[config.mk]
export PLATFORM = ihp-sg13g2
export DESIGN_NAME = mux4_seq
export DESIGN_NICKNAME = d
export VERILOG_FILES = /design/src/rtl/mux4_seq_pkg.sv /design/src/rtl/mux4_seq_rr_pick.sv /design/src/rtl/mux4_seq.sv
export SDC_FILE = /design/constraint.sdc
export NUM_CORES = 1
export LEC_CHECK = 0
export BUFFER_PORTS_ARGS = -buffer_cell sg13g2_buf_2
export CAP_MARGIN = 5
export CELL_PAD_IN_SITES_DETAIL_PLACEMENT = 1
export CELL_PAD_IN_SITES_GLOBAL_PLACEMENT = 1
export CORE_ASPECT_RATIO = 1.1
export CORE_MARGIN = 25
export CORE_UTILIZATION = 25
export CTS_CLUSTER_DIAMETER = 50
export CTS_CLUSTER_SIZE = 7
export DETAILED_ROUTE_END_ITERATION = 8
export MAX_ROUTING_LAYER = Metal4
export PLACE_DENSITY = 0.57
export SETUP_SLACK_MARGIN = 0.3
export SYNTH_ARGS = -nofsm -noshare
export SYNTH_HDL_FRONTEND = slang
export SYNTH_SLANG_ARGS = --single-unit
[constraint.sdc]
create_clock -name CLOCK -period 1.3 [get_ports CLOCK]
set_input_delay 0.26 -clock CLOCK [delete_from_list [all_inputs] [get_ports CLOCK]]
set_output_delay 0.26 -clock CLOCK [all_outputs]
set_load 0.05 [all_outputs]
[src/rtl/mux4_seq_pkg.sv]
// Shared types and constants for the mux4_seq round-robin select sequencer.
// Holds the FSM state encoding and the grant one-hot helper.
package mux4_seq_pkg;

  localparam int NUM_SRC = 4;
  localparam int SEL_W   = 2;

  // Pointer value after reset: source 3 counts as last granted, so source 0 wins first.
  localparam logic [SEL_W-1:0] LAST_RST = SEL_W'(NUM_SRC - 1);

  typedef enum logic [1:0] {
    IDLE   = 2'd0,
    SELECT = 2'd1,
    OUTPUT = 2'd2
  } seq_state_t;

  function automatic logic [NUM_SRC-1:0] sel_onehot(input logic [SEL_W-1:0] sel);
    return NUM_SRC'(1) << sel;
  endfunction

endpackage : mux4_seq_pkg

[src/rtl/mux4_seq_rr_pick.sv]
// Combinational round-robin picker: rotate requests so the source after LAST
// sits at position 0, take the first set bit, then un-rotate to a source index.
module rr_pick
  import mux4_seq_pkg::*;
(
  input  logic [NUM_SRC-1:0] REQ,
  input  logic [SEL_W-1:0]   LAST,
  output logic [SEL_W-1:0]   WIN,
  output logic               ANY
);

  logic [NUM_SRC-1:0] rot_req;
  logic [SEL_W-1:0]   start;
  logic [SEL_W-1:0]   first_ofs;

  assign start = LAST + SEL_W'(1);

  always_comb begin
    // NOTE: every output of a combinational block gets a default first, so no path leaves it unassigned and no latch is inferred.
    rot_req   = '0;
    first_ofs = '0;
    for (int i = 0; i < NUM_SRC; i++) begin
      rot_req[i] = REQ[start + SEL_W'(i)];
    end
    // Walk from the highest offset down so the lowest set offset is the one kept.
    for (int i = NUM_SRC - 1; i >= 0; i--) begin
      if (rot_req[i]) first_ofs = SEL_W'(i);
    end
  end

  assign WIN = start + first_ofs;
  assign ANY = |REQ;

endmodule : rr_pick

[src/rtl/mux4_seq.sv]
// Round-robin select sequencer for an external 4:1 mux: grants one source,
// captures the mux output for a cycle, and offers it downstream via VALID/READY.
module mux4_seq
  import mux4_seq_pkg::*;
#(
  parameter int N = 32
) (
  input  logic               CLOCK,
  input  logic               nRESET,
  input  logic               ENABLE,
  input  logic [NUM_SRC-1:0] REQ,
  output logic [NUM_SRC-1:0] GNT,
  output logic [SEL_W-1:0]   S,
  input  logic [N-1:0]       Y,
  output logic [N-1:0]       DOUT,
  output logic               VALID,
  input  logic               READY
);

  seq_state_t         state_q, state_d;
  logic [SEL_W-1:0]   s_q, s_d;
  logic [NUM_SRC-1:0] gnt_q, gnt_d;
  logic [SEL_W-1:0]   last_q, last_d;
  logic [N-1:0]       dout_q, dout_d;
  logic               valid_q, valid_d;

  logic [SEL_W-1:0]   win;
  logic               any_req;

  rr_pick u_rr_pick (
    .REQ  (REQ),
    .LAST (last_q),
    .WIN  (win),
    .ANY  (any_req)
  );

  always_comb begin
    state_d = state_q;
    s_d     = s_q;
    gnt_d   = '0;
    last_d  = last_q;
    dout_d  = dout_q;
    valid_d = valid_q;

    unique case (state_q)
      IDLE: begin
        if (ENABLE && any_req) begin
          s_d     = win;
          gnt_d   = sel_onehot(win);
          last_d  = win;
          state_d = SELECT;
        end
      end
      // Grant and select are both registered, so Y already reflects the winner here.
      SELECT: begin
        dout_d  = Y;
        valid_d = 1'b1;
        state_d = OUTPUT;
      end
      OUTPUT: begin
        if (READY) begin
          valid_d = 1'b0;
          state_d = IDLE;
        end
      end
      default: begin
        state_d = IDLE;
      end
    endcase
  end

  always_ff @(posedge CLOCK or negedge nRESET) begin
    if (!nRESET) begin
      state_q <= IDLE;
      s_q     <= '0;
      gnt_q   <= '0;
      last_q  <= LAST_RST;
      dout_q  <= '0;
      valid_q <= 1'b0;
    end else begin
      // NOTE: sequential state uses non-blocking assignments so every flop samples pre-edge values.
      state_q <= state_d;
      s_q     <= s_d;
      gnt_q   <= gnt_d;
      last_q  <= last_d;
      dout_q  <= dout_d;
      valid_q <= valid_d;
    end
  end

  assign GNT   = gnt_q;
  assign S     = s_q;
  assign DOUT  = dout_q;
  assign VALID = valid_q;

endmodule : mux4_seq

## After elaboration in Yosys (flattened, before gate mapping)

Cells that the tools add are included.

- Add/sub/neg operators: 5
- Multiply operators: 0
- Divide/modulo/power cells: 0
- Magnitude comparators: 4
- Equality and inequality tests: 4
- Shifts and indexed selects: 1
- Multiplexer cells: 19
- Bitwise gates (word level): 0
- Reduce and logical (&&, ||, !) cells: 7

Operator list:

| cell | number |
|---|---|
| $lt 2x3->1 const B | 4 |
| $mux 2 | 6 |
| $bmux 1 s2 | 4 |
| $mux 4 | 2 |
| $pmux 2 s3 | 1 |
| $reduce_and 2->1 | 3 |
| $mux 1 | 5 |
| $add 2x1->2 const B | 2 |
| $add 2x2->2 const B | 2 |
| $ne 2x2->1 const B | 2 |
| $reduce_or 4->1 | 1 |
| $shl 1x2->4 const A | 1 |
| $add 2x2->2 | 1 |
| $eq 2x1->1 const B | 1 |
| $eq 2x2->1 const B | 1 |
| $logic_not 2->1 | 1 |
| $pmux 1 s2 | 1 |
| $reduce_bool 2->1 | 1 |
| $logic_and 1x1->1 | 1 |

- Bits in registers: 43
- Bits in latches: 0
- Memory bits (writable): 0
- Bits in read-only memories: 0
- Input port bits: 40
- Output and inout port bits: 39
- Logic and storage cells: 46
- Memories kept: 0

## Longest topological paths before layout

Gate-level depths: netlist (run 1).

- Depth after elaboration: 12
- Depth in mapped cells: 5
- Gate-level depth less buffers: 5

## By module

From an unflattened synthesis (run 1), not the netlist that was laid out.

- Cell total of the unflattened synthesis: 122
- Area, all modules: 3267.7 um2

Modules (own cells, without submodules):

| module | times used | cells each | area an instance (um2) | sequential area each (um2) |
|---|---|---|---|---|
| mux4_seq | 1 | 103 | 3091.7 | 2106.5 |
| rr_pick | 1 | 19 | 175.9 | 0.0 |

## Least setup slack after synthesis (run 1)

No wires, ideal clock.

- Path kind: input -> register
- Start point: input REQ[2]
- End point: register gnt_q[2] (netlist: GNT[2])
- Library setup time: 116 ps
- Arrival time: 796 ps
- Required time: 1184 ps
- Path slack: 388 ps
- Stages: 5
- Buffers on the path: 0
- Cell sequence: nand2_2 > a21o_1 > a221oi_1 > and2_1 > and2_1

- Cells in the longest elaborated chain, start to end: 10
- Elaborated cells on any way between the ends: 18
- Those cells by class: add/sub (1); shift (1); mux (14); reduce/logical (2)

RTL lines:

| item | line | RTL |
|---|---|---|
| from (decl) | mux4_seq.sv:11 | `input logic [NUM_SRC-1:0] REQ,` |
| $bmux 1 s2 | mux4_seq_rr_pick.sv:23 | `rot_req[i] = REQ[start + SEL_W'(i)];` |
| $mux 1 (not written as such) | mux4_seq_rr_pick.sv:23 |  |
| $mux 2 (4 in a row) | mux4_seq_rr_pick.sv:27 | `if (rot_req[i]) first_ofs = SEL_W'(i);` |
| $add 2x2->2 | mux4_seq_rr_pick.sv:31 | `assign WIN = start + first_ofs;` |
| $shl 1x2->4 | mux4_seq_pkg.sv:18 | `return NUM_SRC'(1) << sel;` |
| $mux 4 (*) | mux4_seq.sv:47 | `if (ENABLE && any_req) begin` |
| $mux 4 (*) | mux4_seq.sv:45 | `unique case (state_q)` |
| net gnt_d[2] | mux4_seq.sv:22 | `logic [NUM_SRC-1:0] gnt_q, gnt_d;` |
| to (signal assigned) | mux4_seq.sv:84 | `gnt_q <= gnt_d;` |
| to (decl) | mux4_seq.sv:22 |  |

The timed path passes the listed nets; every way through them passes the cells marked *. The select of a mux whose other input is x is not followed.
A chain may end at the register's enable or synchronous reset.

## Final worst setup path (run 1)

- Start point: register last_q[1]
- End point: register gnt_q[2] (netlist: GNT[2])

- Cells in the longest elaborated chain, start to end: 12
- Elaborated cells on any way between the ends: 20
- Those cells by class: add/sub (5); shift (1); mux (14)

RTL lines:

| item | line | RTL |
|---|---|---|
| from (decl) | mux4_seq.sv:23 | `logic [SEL_W-1:0] last_q, last_d;` |
| from (signal assigned) | mux4_seq.sv:85 | `last_q <= last_d;` |
| $add 2x1->2 (*) | mux4_seq_rr_pick.sv:16 | `assign start = LAST + SEL_W'(1);` |
| $add 2x2->2 | mux4_seq_rr_pick.sv:23 |  |
| $bmux 1 s2 | mux4_seq_rr_pick.sv:23 |  |
| $mux 1 (not written as such) | mux4_seq_rr_pick.sv:23 |  |
| $mux 2 (4 in a row) | mux4_seq_rr_pick.sv:27 |  |
| $add 2x2->2 (*) | mux4_seq_rr_pick.sv:31 |  |
| $shl 1x2->4 (*) | mux4_seq_pkg.sv:18 |  |
| $mux 4 (*) | mux4_seq.sv:47 |  |
| $mux 4 (*) | mux4_seq.sv:45 |  |
| net gnt_d[2] | mux4_seq.sv:22 |  |

Marks and branches as above.

==> flow_summary_export.csv, run 1 <==
group,metric,value,unit
power_and_ir_drop,p_per_area,1360,nW/µm²
global_routing,gr-total-overflow,0,
logic_synthesis,ys_warn_count,1,
placement,hpwl,6180,µm
route,via_per_inst,5.39,
layout,insertedDiodeCount,0,
cts,clk_latency,0.23,ns
power_and_ir_drop,ir_drop,6590,µV
power_and_ir_drop,p_leak,501,nW
power_and_ir_drop,p_total,5.74,mW
floorplanning,die_w,158,µm
worst_setup_path,arrival,1.08,ns
floorplanning,die_area,26600,µm²
cts,htreeDepth,3,
placement,portBuffers,78,
global_routing,grt_max_degree,9,
logic_synthesis,syn_avg_cell_area,24.2,µm²
floorplanning,core_area,12100,µm²
cts,clk_pin_slew,0.05,ns
global_routing,grtUsageTotal,5.20,%
timing,finalMaxSlewViolations,0,
layout,layout_commonest_cell,"buf_2",
worst_setup_path,crit_fanout,6,
timing,fin_skew,0.00473,ns
route,ant_nets,0,
logic_synthesis,synthCells,132,
route,finalWirelength,7470,µm
worst_setup_path,worstSetupPathType,"reg -> reg",
floorplanning,start_util,26.3,%
logic_synthesis,synth_nets,172,
cts,numCtsBuffers,9,
timing,worst_slew_pin_slew,0.201,ns
route,drcViolationCount,0,
layout,nets,276,
logic_synthesis,ys_seq_area_share,65.9,%
timing,period_needed,0.965,ns
worst_setup_path,critPathCaptureType,"register",
timing,relSlewSlack,92.0,%
logic_synthesis,ys_seq_elements,43,
logic_synthesis,netlist_area,3200,µm²
cts,cts_root_buffer,"buf_4",
run_status,outcome,"finished clean",
worst_hold_path,hold_class,"in -> reg",
timing,setup_ws,0.335,ns
layout,final_util,34.8,%
flow_run,maxCapViolations,0,
route,vias,1289,
placement,gp_congestion,0.656,
cts,clkSinkCount,43,
route,drtIter0Drc,39,
floorplanning,fp-row-count,30,
timing,rsz0062_at_grt,"yes",
timing,finalCritPeriodShare,74.2,%
placement,place_ws,0.184,ns
global_routing,first_global_vias,1432,
route,wl_per_cell,31.3,µm
timing,finalSetupTns,0,ns
global_routing,grt_pass1_wl,10500,µm
floorplanning,io_pins,79,
layout,drive_above_1_share,41.0,%
route,first_pass_iters,4,
timing,drv_fanout,0,
timing,setup_violations,0,
worst_setup_path,cp.required,1.42,ns
cts,cts_tree,"done",
timing,clock.fmax,1.04,GHz
layout,syn_to_final_growth,32.1,%
logic_synthesis,synth_cell_types,21,
layout,mostFrequentLayoutCells,"buf_2 (81), dfrbpq_1 (42), mux2_1 (32)",
floorplanning,taps,0,
global_routing,antenna_found_initial,0,
cts,cts_max_path_buffers,2,
worst_setup_path,start_kind,"register",
timing,timing.hold.ws,0.218,ns
floorplanning,die_h,169,µm
timing,hold_viol,0,
## sequential cells by signal, summed over array words and instances (netlist names)
signal,count
DOUT,32
VALID,1
GNT,4
S,2
state_q,2
last_q,2
## metrics by stage
step                      instances  cell area (µm²)
after floorplan                 132             3200
after global placement          220             4020
after detailed placement        220             4020
after CTS                       234             4180
after global routing            239             4220
final                           239             4220
## critical path, stage by stage, from the launching register on
cell and delay (ns):
dfrbpq_2 0.23, nand2_2 0.07, a21o_1 0.12, a221oi_1 0.14, buf_2 0.12, and2_1 0.09, and2_1 0.09
## final timing paths
| check | startpoint | to | slack [ns] | cells past startpoint |
|---|---|---|---|---|
| worst max-delay path | last_q[1] | GNT[2] | 0.33 | 6 |
| worst min-delay path | Y[6] | DOUT[6] | 0.22 | 2 |
| worst max register to register | last_q[1] | GNT[2] | 0.33 | 6 |
| worst min register to register | S[0] | S[0] | 0.31 | 2 |
| max in group asynchronous | nRESET | DOUT[27] | 0.65 | 3 |
| min in group asynchronous | nRESET | DOUT[17] | 0.37 | 2 |
## cell type report
cell class / instances / area, µm²
Fill cell: 851 / 7920
Sequential cell: 43 / 2110
Multi-Input combinational cell: 80 / 1030
Timing Repair Buffer: 97 / 898
Clock buffer: 9 / 131
Clock inverter: 5 / 27.2
Inverter: 5 / 27.2
## synth_stat cells
cell type,count,area [µm²]
nand2b_1,5,45.4
a21oi_1,5,45.4
a221oi_1,1,14.5
nand3_1,1,9.07
nor2_1,8,58.1
nand2_1,4,29.0
inv_1,5,27.2
or2_1,1,9.07
nand4_1,2,21.8
nor2b_1,3,27.2
a21o_1,2,25.4
mux2_1,32,581
buf_2,4,36.3
nor3_1,1,9.07
and2_1,3,27.2
dfrbpq_1,43,2110
nand3b_1,1,12.7
nand2_2,1,10.9
o21ai_1,8,72.6
xnor2_1,1,14.5
a21oi_2,1,14.5
## metal layers
metal	up-vias	wire, µm	global-route usage, %	part of all wire (%)
Metal3	8	3710	6.47	50
Metal4	0	36	0	0.48
Metal1	703	-	-	-
Metal5	-	0	-	0
Metal2	578	3720	8.80	50
## cell families (layout without fill, tap and decap cells)
kind of cell	after synthesis	in the layout	share of synthesized area [%]
multiplexers	32	32	18.2
AND/OR/NAND/NOR	30	30	8.12
AO/OA/AOI/OAI	17	17	5.39
flip-flops	43	43	65.9
buffers and inverters	9	116	1.99
XOR/XNOR	1	1	0.454
## power by group
| group | switching [mW] | internal, mW |
|---|---|---|
| combinational | 1.45 | 0.881 |
| clock | 0.295 | 0.266 |
| sequential | 0.207 | 2.64 |
| total | 1.95 | 3.79 |
## repair_timing
item | CTS | global route
setup endpoints to repair | 30 | 7
gates resized for setup | 3 | 0
hold buffers | 0 | 0
cloned | 0 | 0
pin swaps | 0 | 2
setup buffers | 0 | 5
(Power assumes the default switching activity.)
==> run 2, diff against run 1 <==
--- a/config.mk
+++ b/config.mk
@@ -16,7 +16,7 @@
 export CTS_CLUSTER_SIZE = 7
 export DETAILED_ROUTE_END_ITERATION = 8
 export MAX_ROUTING_LAYER = Metal4
-export PLACE_DENSITY = 0.57
+export PLACE_DENSITY = 0.59
 export SETUP_SLACK_MARGIN = 0.3
 export SYNTH_ARGS = -nofsm -noshare
 export SYNTH_HDL_FRONTEND = slang
==> constraint.sdc (replaced) <==
create_clock -name CLOCK -period 0.83 [get_ports CLOCK]
set_input_delay 0.166 -clock CLOCK [delete_from_list [all_inputs] [get_ports CLOCK]]
set_output_delay 0.166 -clock CLOCK [all_outputs]
set_load 0.05 [all_outputs]
==> run 2 against run 1 <==
The flow now finishes with violations (negative setup slack). Final cell count rose by 18%. Design area up 30%. Global-route usage is 0.75 points higher. Fmax increased by 5.7%. Die area unchanged. Sequential share of layout area fell by 10 points. Sequential cell count is the same. Clock power is 62% higher. Sequential power is 69% higher. Combinational power rose by 140%. Worst setup slack got worse by 0.42 ns.
==> flow_summary_export.csv, run 2 (synthesized netlist as in run 1, its figures left out) <==
group,metric,value,unit
layout,final_util,45.1,%
layout,stdcell_count,283,
global_routing,first_global_vias,1610,
worst_setup_path,rrSetupSlack,-0.08,ns
layout,insertedDiodeCount,0,
worst_setup_path,r2r-start,"last_q[1]",
power_and_ir_drop,switching_share,30.7,%
route,first_pass_iters,3,
timing,rsz0062_at_grt,"yes",
timing,finalMaxSlewViolations,0,
global_routing,gr-total-overflow,0,
global_routing,grt_pass1_wl,12200,µm
worst_hold_path,hold_class,"in -> reg",
placement,dpl_cell_area,4200,µm²
route,wl_per_cell,30.5,µm
route,vias,1427,
floorplanning,taps,0,
timing,setup_ws,-0.0836,ns
worst_setup_path,rr_endpoint,"GNT[2]",
worst_setup_path,start_kind,"register",
layout,fillers,796,
global_routing,grtUsageTotal,5.95,%
power_and_ir_drop,ir_drop,20400,µV
timing,setup_violations,8,
worst_setup_path,crit_fanout,3,
flow_run,maxCapViolations,0,
route,ant_nets,0,
timing,hold_viol,0,
layout,layout_commonest_cell,"buf_8",
run_status,failed_checks,"negative setup slack",
cts,numCtsBuffers,9,
timing,relSlewSlack,92.2,%
run_status,outcome,"complete, but fails checks",
power_and_ir_drop,p_sw,3.50,mW
placement,placedCellCount,235,
layout,final_cell_area,5480,µm²
layout,drive_above_1_share,54.1,%
cts,clk_pin_slew,0.05,ns
power_and_ir_drop,p_total,11.4,mW
timing,fin_skew,0.00155,ns
worst_setup_path,slowest_delay,0.20,ns
worst_setup_path,worstSetupPathType,"reg -> reg",
timing,worst_slew_pin_slew,0.196,ns
cts,cts_root_buffer,"buf_4",
worst_hold_path,hold_depth,2,
placement,gp_congestion,0.664,
power_and_ir_drop,p_seq_share,42.3,%
global_routing,antenna_found_initial,0,
power_and_ir_drop,clock_power_share,8.0,%
worst_setup_path,crit_path_frequent_cell,"and2_1",
floorplanning,fp-row-count,30,
worst_setup_path,cp.required,0.94,ns
floorplanning,io_pins,79,
worst_setup_path,path_cells,"nand2_2 -> a21o_1 -> a221oi_1 -> and2_1 -> and2_1",
floorplanning,die_h,169,µm
floorplanning,die_w,158,µm
cts,clk_latency,0.22,ns
cts,htreeDepth,3,
cts,clkSinkCount,43,
floorplanning,core_area,12100,µm²
worst_setup_path,arrival,1.03,ns
floorplanning,start_util,26.3,%
cts,cts_max_path_buffers,2,
timing,period_needed,0.914,ns
timing,timing.hold.ws,0.129,ns
route,finalWirelength,8620,µm
placement,portBuffers,78,
worst_setup_path,crit_start,"last_q[1]",
placement,hpwl,6240,µm
route,drtIter0Drc,56,
layout,syn_to_final_growth,71.3,%
global_routing,grt_max_degree,9,
layout,nets,319,
worst_hold_path,hold_end,"DOUT[12]",
power_and_ir_drop,p_leak,451,nW
worst_hold_path,holdCritStartpoint,"Y[12]",
power_and_ir_drop,comb_power_share,49.7,%
cts,cts-hold-fix-buffers,0,
worst_setup_path,slowest_stage,"dfrbpq_2",
timing,drv_fanout,0,
layout,largest_register_ffs,32,
power_and_ir_drop,p_per_area,2080,nW/µm²
cts,cts_tree,"done",
worst_setup_path,critPathCaptureType,"register",
floorplanning,die_area,26600,µm²
power_and_ir_drop,internal-power,7.89,mW
timing,finalCritPeriodShare,110,%
route,drcViolationCount,0,
timing,clock.fmax,1.09,GHz
worst_setup_path,r2r_cells,5,
route,via_per_inst,5.04,
layout,mostFrequentLayoutCells,"buf_8 (49), buf_2 (45), buf_1 (41)",
-- run 2: layout make-up --
class | instances | area (µm²) | area share, %
Sequential cell | 43 | 2180 | 39.7
Clock inverter | 5 | 27.2 | 0.497
Timing Repair Buffer | 140 | 2060 | 37.7
Multi-Input combinational cell | 80 | 1040 | 19.0
Clock buffer | 10 | 138 | 2.52
Inverter | 5 | 29.0 | 0.530
-- run 2: power groups by stage --
stage,logic (mW),clock network (mW),registers (mW)
floorplan,1.15,0,5.93
global placement,3.73,0,4.51
detailed placement,3.75,0,4.51
CTS,5.48,0.953,4.80
global route,5.96,1.05,4.90
finish,5.66,0.911,4.82
-- run 2: how the worst max path moves through the flow --
stage	slack (ns)	end
after global routing	-0.14	GNT[2]
after floorplan	-0.04	GNT[2]
after detailed placement	-0.16	GNT[2]
after CTS	-0.08	GNT[2]
after global placement	-0.14	GNT[2]
final	-0.08	GNT[2]
-- run 2: worst max-delay path: cells and delay by family (launching register included) --
family	cells	cell delay, ns
flops	1	0.20
compound gates	2	0.31
simple gates	3	0.29
-- run 2: timing repair --
action / 4_1_cts / 5_1_grt
gates resized for setup: 130 / 9
setup buffers: 21 / 12
pin swaps: 4 / 4
endpoints found under the setup margin: 81 / 82
hold endpoints to repair: 0 / 0
-- run 2: metal layers --
layer   wire [µm]  global-route usage (%)
Metal5          0                       -
Metal4         14                       0
Metal3       3880                    7.12
Metal2       4730                    10.4
-- run 2: through the flow --
step / setup slack [ns] / TNS [ns]
2_1_floorplan: -0.0380 / -0.0380
3_3_place_gp: -0.136 / -1.57
3_5_place_dp: -0.155 / -1.99
4_1_cts: -0.0787 / -0.766
5_1_grt: -0.143 / -1.79
6_report: -0.0836 / -0.305
==> run 3, diff against run 2 <==
--- a/config.mk
+++ b/config.mk
@@ -11,12 +11,12 @@
 export CELL_PAD_IN_SITES_GLOBAL_PLACEMENT = 1
 export CORE_ASPECT_RATIO = 1.1
 export CORE_MARGIN = 25
-export CORE_UTILIZATION = 25
+export CORE_UTILIZATION = 35
 export CTS_CLUSTER_DIAMETER = 50
 export CTS_CLUSTER_SIZE = 7
 export DETAILED_ROUTE_END_ITERATION = 8
 export MAX_ROUTING_LAYER = Metal4
-export PLACE_DENSITY = 0.59
+export PLACE_DENSITY = 0.78
 export SETUP_SLACK_MARGIN = 0.3
 export SYNTH_ARGS = -nofsm -noshare
 export SYNTH_HDL_FRONTEND = slang
==> run 3 against run 2 <==
The run still ends with negative setup slack unresolved. Critical path depth stayed put. First-iteration DRC count is 57% higher. Core utilization is 17 points higher. Non-clock buffer count is 11 higher. Die area is 20% lower. Combinational power is 3% higher. Sequential share of layout area is 0.38 points lower. Sequential cell count stayed put. Critical endpoint unchanged. Largest power group unchanged. Highest routed layer unchanged.
==> flow_summary_export.csv, run 3 (synthesized netlist as in run 1, its figures left out) <==
group,metric,value,unit
cts,clk_pin_slew,0.05,ns
worst_setup_path,r2r_cells,5,
timing,timing.hold.ws,0.121,ns
floorplanning,fp-row-count,26,
timing,rsz0062_at_grt,"yes",
timing,setup_violations,6,
worst_setup_path,path_cells,"nand2_2 -> a21o_1 -> a221oi_1 -> and2_1 -> and2_1",
timing,setup_ws,-0.0392,ns
flow_run,maxCapViolations,0,
worst_setup_path,rr_endpoint,"GNT[2]",
floorplanning,die_h,150,µm
placement,gp_congestion,0.732,
power_and_ir_drop,ir_drop,15400,µV
timing,finalMaxSlewViolations,0,
global_routing,gr-total-overflow,0,
worst_hold_path,hold_class,"in -> reg",
layout,final_cell_area,5540,µm²
timing,drv_fanout,0,
cts,htreeDepth,3,
placement,dpl_cell_area,4210,µm²
power_and_ir_drop,switching_share,31.6,%
route,vias,1534,
layout,syn_to_final_growth,73.2,%
layout,largest_register_ffs,32,
route,wl_metal3,3820,µm
timing,finalCritPeriodShare,105,%
layout,layout_commonest_cell,"buf_1",
floorplanning,start_util,36.0,%
layout,regArea,2180,µm²
timing,fin_skew,0.0102,ns
power_and_ir_drop,p_per_area,2100,nW/µm²
global_routing,first_global_vias,1660,
power_and_ir_drop,p_seq_share,41.8,%
route,ant_nets,0,
route,drcViolationCount,0,
layout,multi_input_area,1060,µm²
worst_setup_path,crit_path_frequent_cell,"and2_1",
cts,clkSinkCount,43,
power_and_ir_drop,p_leak,241,nW
route,via_per_inst,5.20,
worst_setup_path,arrival,0.99,ns
layout,final_util,62.4,%
worst_setup_path,critPathCaptureType,"register",
worst_hold_path,holdCritStartpoint,"Y[26]",
worst_setup_path,slowest_delay,0.20,ns
worst_setup_path,r2r-start,"last_q[1]",
floorplanning,die_w,141,µm
floorplanning,taps,0,
layout,fillers,516,
placement,portBuffers,78,
cts,cts-hold-fix-buffers,0,
cts,cts_tree,"done",
floorplanning,die_area,21200,µm²
timing,period_needed,0.869,ns
power_and_ir_drop,comb_power_share,50.1,%
floorplanning,core_area,8870,µm²
power_and_ir_drop,p_sw,3.67,mW
layout,mostFrequentLayoutCells,"buf_1 (55), buf_2 (48), buf_8 (44)",
timing,hold_viol,0,
route,first_pass_iters,4,
route,wl_metal4,11,µm
timing,relSlewSlack,92.0,%
worst_setup_path,start_kind,"register",
floorplanning,io_pins,79,
cts,clk_latency,0.24,ns
route,finalWirelength,9380,µm
worst_setup_path,critPathBufInv,0,
run_status,failed_checks,"negative setup slack",
worst_setup_path,worstSetupPathType,"reg -> reg",
global_routing,antenna_found_initial,0,
worst_setup_path,slowest_stage,"dfrbpq_2",
placement,hpwl,6360,µm
worst_hold_path,hold_end,"DOUT[26]",
global_routing,grt_max_degree,9,
power_and_ir_drop,clock_power_share,8.1,%
timing,worst_slew_pin_slew,0.200,ns
run_status,outcome,"complete, but fails checks",
route,wl_per_cell,31.8,µm
worst_hold_path,hold_depth,2,
power_and_ir_drop,p_total,11.6,mW
route,wl_metal2,5550,µm
power_and_ir_drop,internal-power,7.95,mW
worst_setup_path,cp.required,0.95,ns
route,drtIter0Drc,88,
timing,clock.fmax,1.15,GHz
worst_setup_path,cp_top_family,"compound AO/OA/AOI/OAI gates",
cts,numCtsBuffers,9,
global_routing,grtUsageTotal,8.69,%
layout,drive_above_1_share,52.5,%
worst_setup_path,crit_fanout,3,
layout,insertedDiodeCount,0,
global_routing,grt_pass1_wl,13600,µm
worst_setup_path,rrSetupSlack,-0.04,ns
cts,cts_max_path_buffers,2,
placement,place_ws,-0.124,ns
cts,cts_root_buffer,"buf_4",
layout,nets,330,
run 3: metal layers:
layer   GRT usage (%)  share of wire, %  up-vias
Metal1              -                 -      812
Metal2           17.3                59      716
Metal3           8.74                41        6
Metal4              0              0.12        0
Metal5              -                 0        -
run 3: how the worst max path moves through the flow:
stage,startpoint,to,slack [ns],depth (start not counted)
CTS,last_q[1],GNT[2],-0.05,5
global placement,REQ[3],GNT[2],-0.12,6
finish,last_q[1],GNT[2],-0.04,5
detailed placement,REQ[3],GNT[2],-0.12,6
global route,last_q[1],GNT[2],-0.11,6
floorplan,last_q[1],GNT[2],-0.04,5
run 3: power groups by stage:
stage / Combinational (mW) / Clock (mW) / Sequential [mW]
5_1_grt: 6.15 / 1.06 / 4.93
3_3_place_gp: 3.74 / 0 / 4.50
6_report: 5.82 / 0.938 / 4.86
3_5_place_dp: 3.78 / 0 / 4.53
2_1_floorplan: 1.15 / 0 / 5.93
4_1_cts: 5.54 / 0.930 / 4.80
run 3: final cells by class:
| type | count | share of cell area (%) |
|---|---|---|
| flip-flops and latches | 43 | 39.3 |
| repair buffers | 151 | 37.9 |
| multi-input cells | 80 | 19.1 |
| clock buffers | 11 | 2.62 |
| inverters | 5 | 0.524 |
| clock inverters | 5 | 0.492 |
run 3: stage by stage:
step | std cells | TNS (ns)
after floorplan | 132 | -0.0380
after global placement | 239 | -1.36
after CTS | 277 | -0.110
after detailed placement | 239 | -2.06
after global routing | 295 | -1.33
final | 295 | -0.0554
run 3: repair_timing:
| item | CTS | global route |
|---|---|---|
| endpoints found under the setup margin | 81 | 82 |
| setup buffers | 22 | 18 |
| resized for setup | 130 | 10 |
| pin swaps | 6 | 2 |
